$ cat src/rtl/uart_tx_fifo_if.sv
// Handshake bundle between the system-side producer, the transmit FIFO and the UART transmitter.
// The master modport is the environment (producer plus transmitter); the slave modport is the FIFO.
interface uart_tx_fifo_if #(
    parameter int DEPTH_LOG2 = 3,
    parameter int WIDTH      = 8
);
    logic                  wr_en;
    logic [WIDTH-1:0]      wr_data;
    logic                  full;
    logic                  empty;
    logic [DEPTH_LOG2:0]   count;
    logic                  tx_start;
    logic [WIDTH-1:0]      tx_data;
    logic                  tx_busy;
    logic                  ovf_clr;
    logic                  overflow;

    modport master (
        output wr_en, wr_data, tx_busy, ovf_clr,
        input  full, empty, count, tx_start, tx_data, overflow
    );

    modport slave (
        input  wr_en, wr_data, tx_busy, ovf_clr,
        output full, empty, count, tx_start, tx_data, overflow
    );
endinterface

$ cat src/rtl/uart_tx_fifo.sv
// Transmit byte FIFO feeding a UART transmitter through a start-pulse / busy handshake.
// Optional sticky overflow flag is enabled by defining UART_TX_FIFO_OVERFLOW_EN.
module uart_tx_fifo #(
    parameter int DEPTH_LOG2 = 3,
    parameter int WIDTH      = 8
) (
    input  logic           CP,
    input  logic           RST,
    uart_tx_fifo_if.slave  bus
);
    localparam int DEPTH = 1 << DEPTH_LOG2;
    localparam logic [DEPTH_LOG2:0] FULL_CNT = (DEPTH_LOG2 + 1)'(DEPTH);

    typedef enum logic [1:0] {IDLE, LAUNCH, WAIT_BUSY, WAIT_DONE} state_t;

    state_t                state;
    logic [WIDTH-1:0]      mem [DEPTH];
    logic [DEPTH_LOG2-1:0] wptr;
    logic [DEPTH_LOG2-1:0] rptr;
    logic [DEPTH_LOG2:0]   count;
    logic [DEPTH_LOG2:0]   count_nxt;
    logic                  full_r;
    logic                  empty_r;
    logic                  tx_start_r;
    logic [WIDTH-1:0]      tx_data_r;
    logic [1:0]            wait_cnt;
    logic                  wr_acc;
    logic                  pop;

    // A write into a full buffer is rejected even when a pop frees a slot on the same edge.
    always_comb begin
        wr_acc    = bus.wr_en && !full_r;
        pop       = (state == IDLE) && (count != '0) && !bus.tx_busy;
        count_nxt = count;
        if (wr_acc && !pop)
            count_nxt = count + 1'b1;
        else if (!wr_acc && pop)
            count_nxt = count - 1'b1;
    end

    always_ff @(posedge CP) begin
        if (RST && wr_acc)
            mem[wptr] <= bus.wr_data;
    end

    always_ff @(posedge CP) begin
        if (!RST) begin
            wptr       <= '0;
            rptr       <= '0;
            count      <= '0;
            full_r     <= 1'b0;
            empty_r    <= 1'b1;
            tx_start_r <= 1'b0;
            tx_data_r  <= '0;
            wait_cnt   <= '0;
            state      <= IDLE;
        end else begin
            if (wr_acc)
                wptr <= wptr + 1'b1;
            if (pop)
                rptr <= rptr + 1'b1;
            count   <= count_nxt;
            full_r  <= (count_nxt == FULL_CNT);
            empty_r <= (count_nxt == '0);

            case (state)
                IDLE: begin
                    if (pop) begin
                        tx_data_r  <= mem[rptr];
                        tx_start_r <= 1'b1;
                        state      <= LAUNCH;
                    end
                end
                LAUNCH: begin
                    tx_start_r <= 1'b0;
                    wait_cnt   <= '0;
                    state      <= WAIT_BUSY;
                end
                WAIT_BUSY: begin
                    // A transmitter that never acknowledges still lets the queue move on.
                    if (bus.tx_busy)
                        state <= WAIT_DONE;
                    else if (wait_cnt == 2'd3)
                        state <= IDLE;
                    else
                        wait_cnt <= wait_cnt + 2'd1;
                end
                WAIT_DONE: begin
                    if (!bus.tx_busy)
                        state <= IDLE;
                end
                default: state <= IDLE;
            endcase
        end
    end

`ifdef UART_TX_FIFO_OVERFLOW_EN
    logic overflow_r;

    // Setting wins over clearing so a rejected write is never lost.
    always_ff @(posedge CP) begin
        if (!RST)
            overflow_r <= 1'b0;
        else if (bus.wr_en && full_r)
            overflow_r <= 1'b1;
        else if (bus.ovf_clr)
            overflow_r <= 1'b0;
    end

    assign bus.overflow = overflow_r;
`else
    // ovf_clr has no effect in this build; the flag is tied low.
    assign bus.overflow = bus.ovf_clr & 1'b0;
`endif

    assign bus.full     = full_r;
    assign bus.empty    = empty_r;
    assign bus.count    = count;
    assign bus.tx_start = tx_start_r;
    assign bus.tx_data  = tx_data_r;
endmodule

$ cat src/flat_wrapper.sv
// flat-port wrapper written by rule: the top's interface ports become plain ports
module uart_tx_fifo_flat 
#(
    parameter int DEPTH_LOG2 = 3,
    parameter int WIDTH      = 8
)
  (CP, RST, bus_wr_en, bus_wr_data, bus_tx_busy, bus_ovf_clr, bus_full, bus_empty, bus_count, bus_tx_start, bus_tx_data, bus_overflow);
  uart_tx_fifo_if #(.DEPTH_LOG2(DEPTH_LOG2), .WIDTH(WIDTH)) bus_i ();
  input  logic CP;
  input  logic RST;
  input wire logic [$bits(bus_i.wr_en)-1:0] bus_wr_en;
  input wire logic [$bits(bus_i.wr_data)-1:0] bus_wr_data;
  input wire logic [$bits(bus_i.tx_busy)-1:0] bus_tx_busy;
  input wire logic [$bits(bus_i.ovf_clr)-1:0] bus_ovf_clr;
  output wire logic [$bits(bus_i.full)-1:0] bus_full;
  output wire logic [$bits(bus_i.empty)-1:0] bus_empty;
  output wire logic [$bits(bus_i.count)-1:0] bus_count;
  output wire logic [$bits(bus_i.tx_start)-1:0] bus_tx_start;
  output wire logic [$bits(bus_i.tx_data)-1:0] bus_tx_data;
  output wire logic [$bits(bus_i.overflow)-1:0] bus_overflow;
  assign bus_i.wr_en = bus_wr_en;
  assign bus_i.wr_data = bus_wr_data;
  assign bus_i.tx_busy = bus_tx_busy;
  assign bus_i.ovf_clr = bus_ovf_clr;
  assign bus_full = bus_i.full;
  assign bus_empty = bus_i.empty;
  assign bus_count = bus_i.count;
  assign bus_tx_start = bus_i.tx_start;
  assign bus_tx_data = bus_i.tx_data;
  assign bus_overflow = bus_i.overflow;
  uart_tx_fifo #(.DEPTH_LOG2(DEPTH_LOG2), .WIDTH(WIDTH)) u_core (.CP(CP), .RST(RST), .bus(bus_i));
endmodule
$ cat config.mk
export PLATFORM = asap7
export DESIGN_NAME = uart_tx_fifo_flat
export DESIGN_NICKNAME = d
export VERILOG_FILES = /design/src/rtl/uart_tx_fifo_if.sv /design/src/rtl/uart_tx_fifo.sv /design/src/flat_wrapper.sv
export SDC_FILE = /design/constraint.sdc
export NUM_CORES = 1
export LEC_CHECK = 0
export BUFFER_PORTS_ARGS = -buffer_cell BUFx2_ASAP7_75t_R
export CORE_AREA = 1 1 12.7 12.9
export CORNER = TC
export CTS_BUF_LIST = BUFx8_ASAP7_75t_R
export DETAILED_ROUTE_END_ITERATION = 10
export DIE_AREA = 0 0 13.7 13.9
export MAX_ROUTING_LAYER = M5
export SYNTH_ARGS = -nofsm -noshare
export SYNTH_HDL_FRONTEND = slang
export SYNTH_SLANG_ARGS = --single-unit
$ cat constraint.sdc
# times in ps, capacitances in fF
create_clock -name CP -period 325 [get_ports CP]
set_input_delay 48.75 -clock CP [delete_from_list [all_inputs] [get_ports CP]]
set_output_delay 48.75 -clock CP [all_outputs]
set_load 2 [all_outputs]
==> impl_metrics.env <==
export IMPL_cp_top_family="simple AND/OR/NAND/NOR gates"
export IMPL_synthArstFlopShare_pct=0
export IMPL_worst_ep_required_time_ps=368
export IMPL_endpoint_kind="register"
export IMPL_min_from="RST"
export IMPL_arrival_ps=310
export IMPL_cts_made_buffers=9
export IMPL_drc=0
export IMPL_ys_ff_latch=89
export IMPL_drt_pass1_iterations=4
export IMPL_fillers=734
export IMPL_wl_m4_um=52
export IMPL_multi_input_area_um2=28.6
export IMPL_relSlewSlack_pct=65.9
export IMPL_clk_latency_ps=55
export IMPL_r2r_cells=5
export IMPL_syn_nets=489
export IMPL_vias=3772
export IMPL_h_tree_depth=3
export IMPL_hpwl_um=661
export IMPL_synth_area_per_cell_um2=0.127
export IMPL_synth_area_um2=60.3
export IMPL_worst_pin_slew_ps=109
export IMPL_wl_m3_um=477
export IMPL_cts_setup_buffers=0
export IMPL_power_frac_seq_pct=47.5
export IMPL_p_int_uw=720
export IMPL_die_h_um=13.9
export IMPL_cts_hold_fix_buffers=0
export IMPL_rsz0062_at_grt="no"
export IMPL_cts_tree="built"
export IMPL_fin_setup_tns_ps=0
export IMPL_path_max_fanout=8
export IMPL_min_to="u_core.state[0]"
export IMPL_fin_skew_ps=3.01
export IMPL_max_freq_mhz=3750
export IMPL_p_sw_uw=306
export IMPL_grt_pass1_vias=3483
export IMPL_status="completed"
export IMPL_totalWireLength_um=1040
export IMPL_syn2layout_area_growth_pct=7.45
export IMPL_grt_ovfl_total=0
export IMPL_num_rows=43
export IMPL_crit_slowest_cell="DFFHQNx1"
export IMPL_reg2reg_slack_ps=58
export IMPL_yosysTopAreaCell="DFFHQNx1"
export IMPL_yosysMostFrequentCell="DFFHQNx1"
export IMPL_num_nets_final=506
export IMPL_min_period_ps=267
export IMPL_netlist_instances=476
export IMPL_pin_count=29
export IMPL_ys_seq_area_share_pct=43.0
export IMPL_whs_ps=24.0
export IMPL_leakagePower_nw=58.8
export IMPL_route_antenna_remaining_nets=0
export IMPL_netlist_area_leader_share_pct=43.0
export IMPL_drive_gt1_share_pct=27.4
export IMPL_cts_root_buf="BUFx8"
export IMPL_ys_warn_count=1
export IMPL_drv_cap=0
export IMPL_ir_drop_uv=4310
export IMPL_hold_class="input pin to register"
export IMPL_clkPwrFrac_pct=22.0
export IMPL_grt_pass1_wl_um=1660
export IMPL_criticalPathCategory="register to register"
export IMPL_drtIter0Drc=68
export IMPL_cts_buffer_depth=2
export IMPL_switching_share_pct=29.8
export IMPL_clkSinkCount=89
export IMPL_grt_max_degree=67
export IMPL_synth_main_ff_cell="DFFHQNx1"
export IMPL_antenna_cells=0
export IMPL_fin_crit_sh_pct=82.1
export IMPL_clk_pin_slew_worst_paths_ps=17
export IMPL_synth_distinct_cells=28
export IMPL_ys_top_cells_by_count="DFFHQNx1 (89), NOR2x1 (58), AO21x1 (57)"
export IMPL_r2r_start="u_core.bus.count[2]"
export IMPL_p_comb_share_pct=30.5
export IMPL_critPathBufInv=0
export IMPL_via_per_inst=6.47
export IMPL_finalHoldViolCount=0
export IMPL_cts_resized=0
export IMPL_start_util_pct=44.5
export IMPL_reg2reg_to="u_core.rptr[2]"
export IMPL_worst_setup_path_start_kind="register"
export IMPL_die_w_um=13.7
export IMPL_wirelength_m2_um=483
export IMPL_place_port_buffers=26
export IMPL_worstPathCellList="AND4x2 -> OR4x1 -> OR3x1 -> XNOR2x1 -> AND2x4"
export IMPL_cpPeakStageDelay_ps=74
export IMPL_setup_viol=0
export IMPL_drv_slew=0
export IMPL_core_um2=135
export IMPL_gp_congestion=0.544
export IMPL_powerDensity_nw_per_um2=15800
export IMPL_die_area_um2=190
export IMPL_synth_area_top_cells="DFFHQNx1 (43%), NOR2x1 (8.4%), AO21x1 (8.3%)"
export IMPL_worstHoldPathCells=3
export IMPL_grt_use_total_pct=9.02
export IMPL_seq_area_um2=26.0
export IMPL_wl_per_cell_um=1.78
-- per-layer routing --
layer | global-route usage [%] | vias to the layer above | part of all wire (%)
M7 | - | - | 0
M6 | - | 0 | 0
M3 | 13.1 | 126 | 46
M4 | 2.01 | 30 | 5.0
M2 | 16.2 | 2024 | 46
M5 | 2.63 | 0 | 2.6
M1 | - | 1592 | -
-- per-stage QoR --
stage / setup WS, ps / power, mW / util, % / area [µm²] / std cells
after floorplan: 79.1 / 0.772 / - / 60.3 / 476
after global placement: 62.0 / 0.810 / 46.3 / 62.7 / 568
after detailed placement: 60.4 / 0.812 / 46.3 / 62.7 / 568
after CTS: 59.4 / 1.03 / 47.8 / 64.8 / 583
after global routing: 52.4 / 1.06 / 47.8 / 64.8 / 583
final: 58.3 / 1.03 / 47.8 / 64.8 / 583
-- power groups by stage --
stage	clock network, mW	logic [mW]	registers (mW)
after floorplan	0	0.281	0.491
after global placement	0	0.312	0.498
after detailed placement	0	0.313	0.499
after CTS	0.229	0.315	0.487
after global routing	0.240	0.330	0.491
final	0.225	0.313	0.487
-- flip-flops by register name (all words and copies together), names as in the netlist --
register / cells
u_core.state: 2
u_core.wait_cnt: 2
u_core.bus.empty: 1
u_core.wptr: 3
u_core.bus.full: 1
u_core.mem: 64
u_core.bus.count: 4
u_core.rptr: 3
u_core.bus.tx_data: 8
u_core.bus.tx_start: 1
-- cell families (layout without fill, tap and decap cells) --
logic type	count (synthesis)	in the layout	share of synthesized area (%)
other	1	1	0.0726
and+or+nand+nor	169	169	25.3
DFF	89	89	43.0
xor gates and xnor gates	7	7	1.91
AOI/OAI and AO/OA	122	122	20.3
buffers and inverters	88	109	9.36
-- how the worst max path moves through the flow --
| stage | start | to | slack (ps) | depth (start not counted) |
|---|---|---|---|---|
| final | u_core.bus.count[2] | u_core.rptr[2] | 58 | 5 |
| after global routing | u_core.bus.count[2] | u_core.rptr[2] | 52 | 5 |
| after CTS | u_core.bus.count[2] | u_core.rptr[2] | 59 | 5 |
| after detailed placement | u_core.bus.count[2] | u_core.rptr[2] | 60 | 5 |
| after global placement | u_core.bus.count[2] | u_core.rptr[2] | 62 | 5 |
| after floorplan | u_core.bus.full | u_core.mem[5][6] | 79 | 7 |
-- worst reg2reg max path: cells and delay by family, from the launching register on --
family / cells / stage delay, ps
AND/OR/NAND/NOR: 4 / 165
flip-flops: 1 / 74
XOR/XNOR: 1 / 17
-- final cells by class --
cell class | count | area share [%]
Clock buffer | 10 | 2.70
Tie cell | 1 | 0.0675
Clock inverter | 5 | 0.585
Tap cell | 86 | 3.87
Timing Repair Buffer | 38 | 4.64
Inverter | 56 | 3.83
Sequential cell | 89 | 40.1
Multi-Input combinational cell | 298 | 44.2
-- layout by cell type (no fill, tap or decap), types with 2 or more instances in the layout --
master    count
AND3x1       17
AO21x1       57
XNOR2x1       2
OAI21x1       3
OR2x2         2
BUFx3        11
INVx2         2
BUFx8        10
OA21x2       25
NAND2x1      51
AND2x2       10
INVx3         2
OA211x2      34
NOR2x1       58
AOI21x1       2
INVx1        55
AND2x4        2
OR3x1         9
OR4x1        10
AND4x1        7
DFFHQNx1     88
BUFx2        26
XNOR2x2       4
Note: power is estimated with default switching activity, not from simulation.
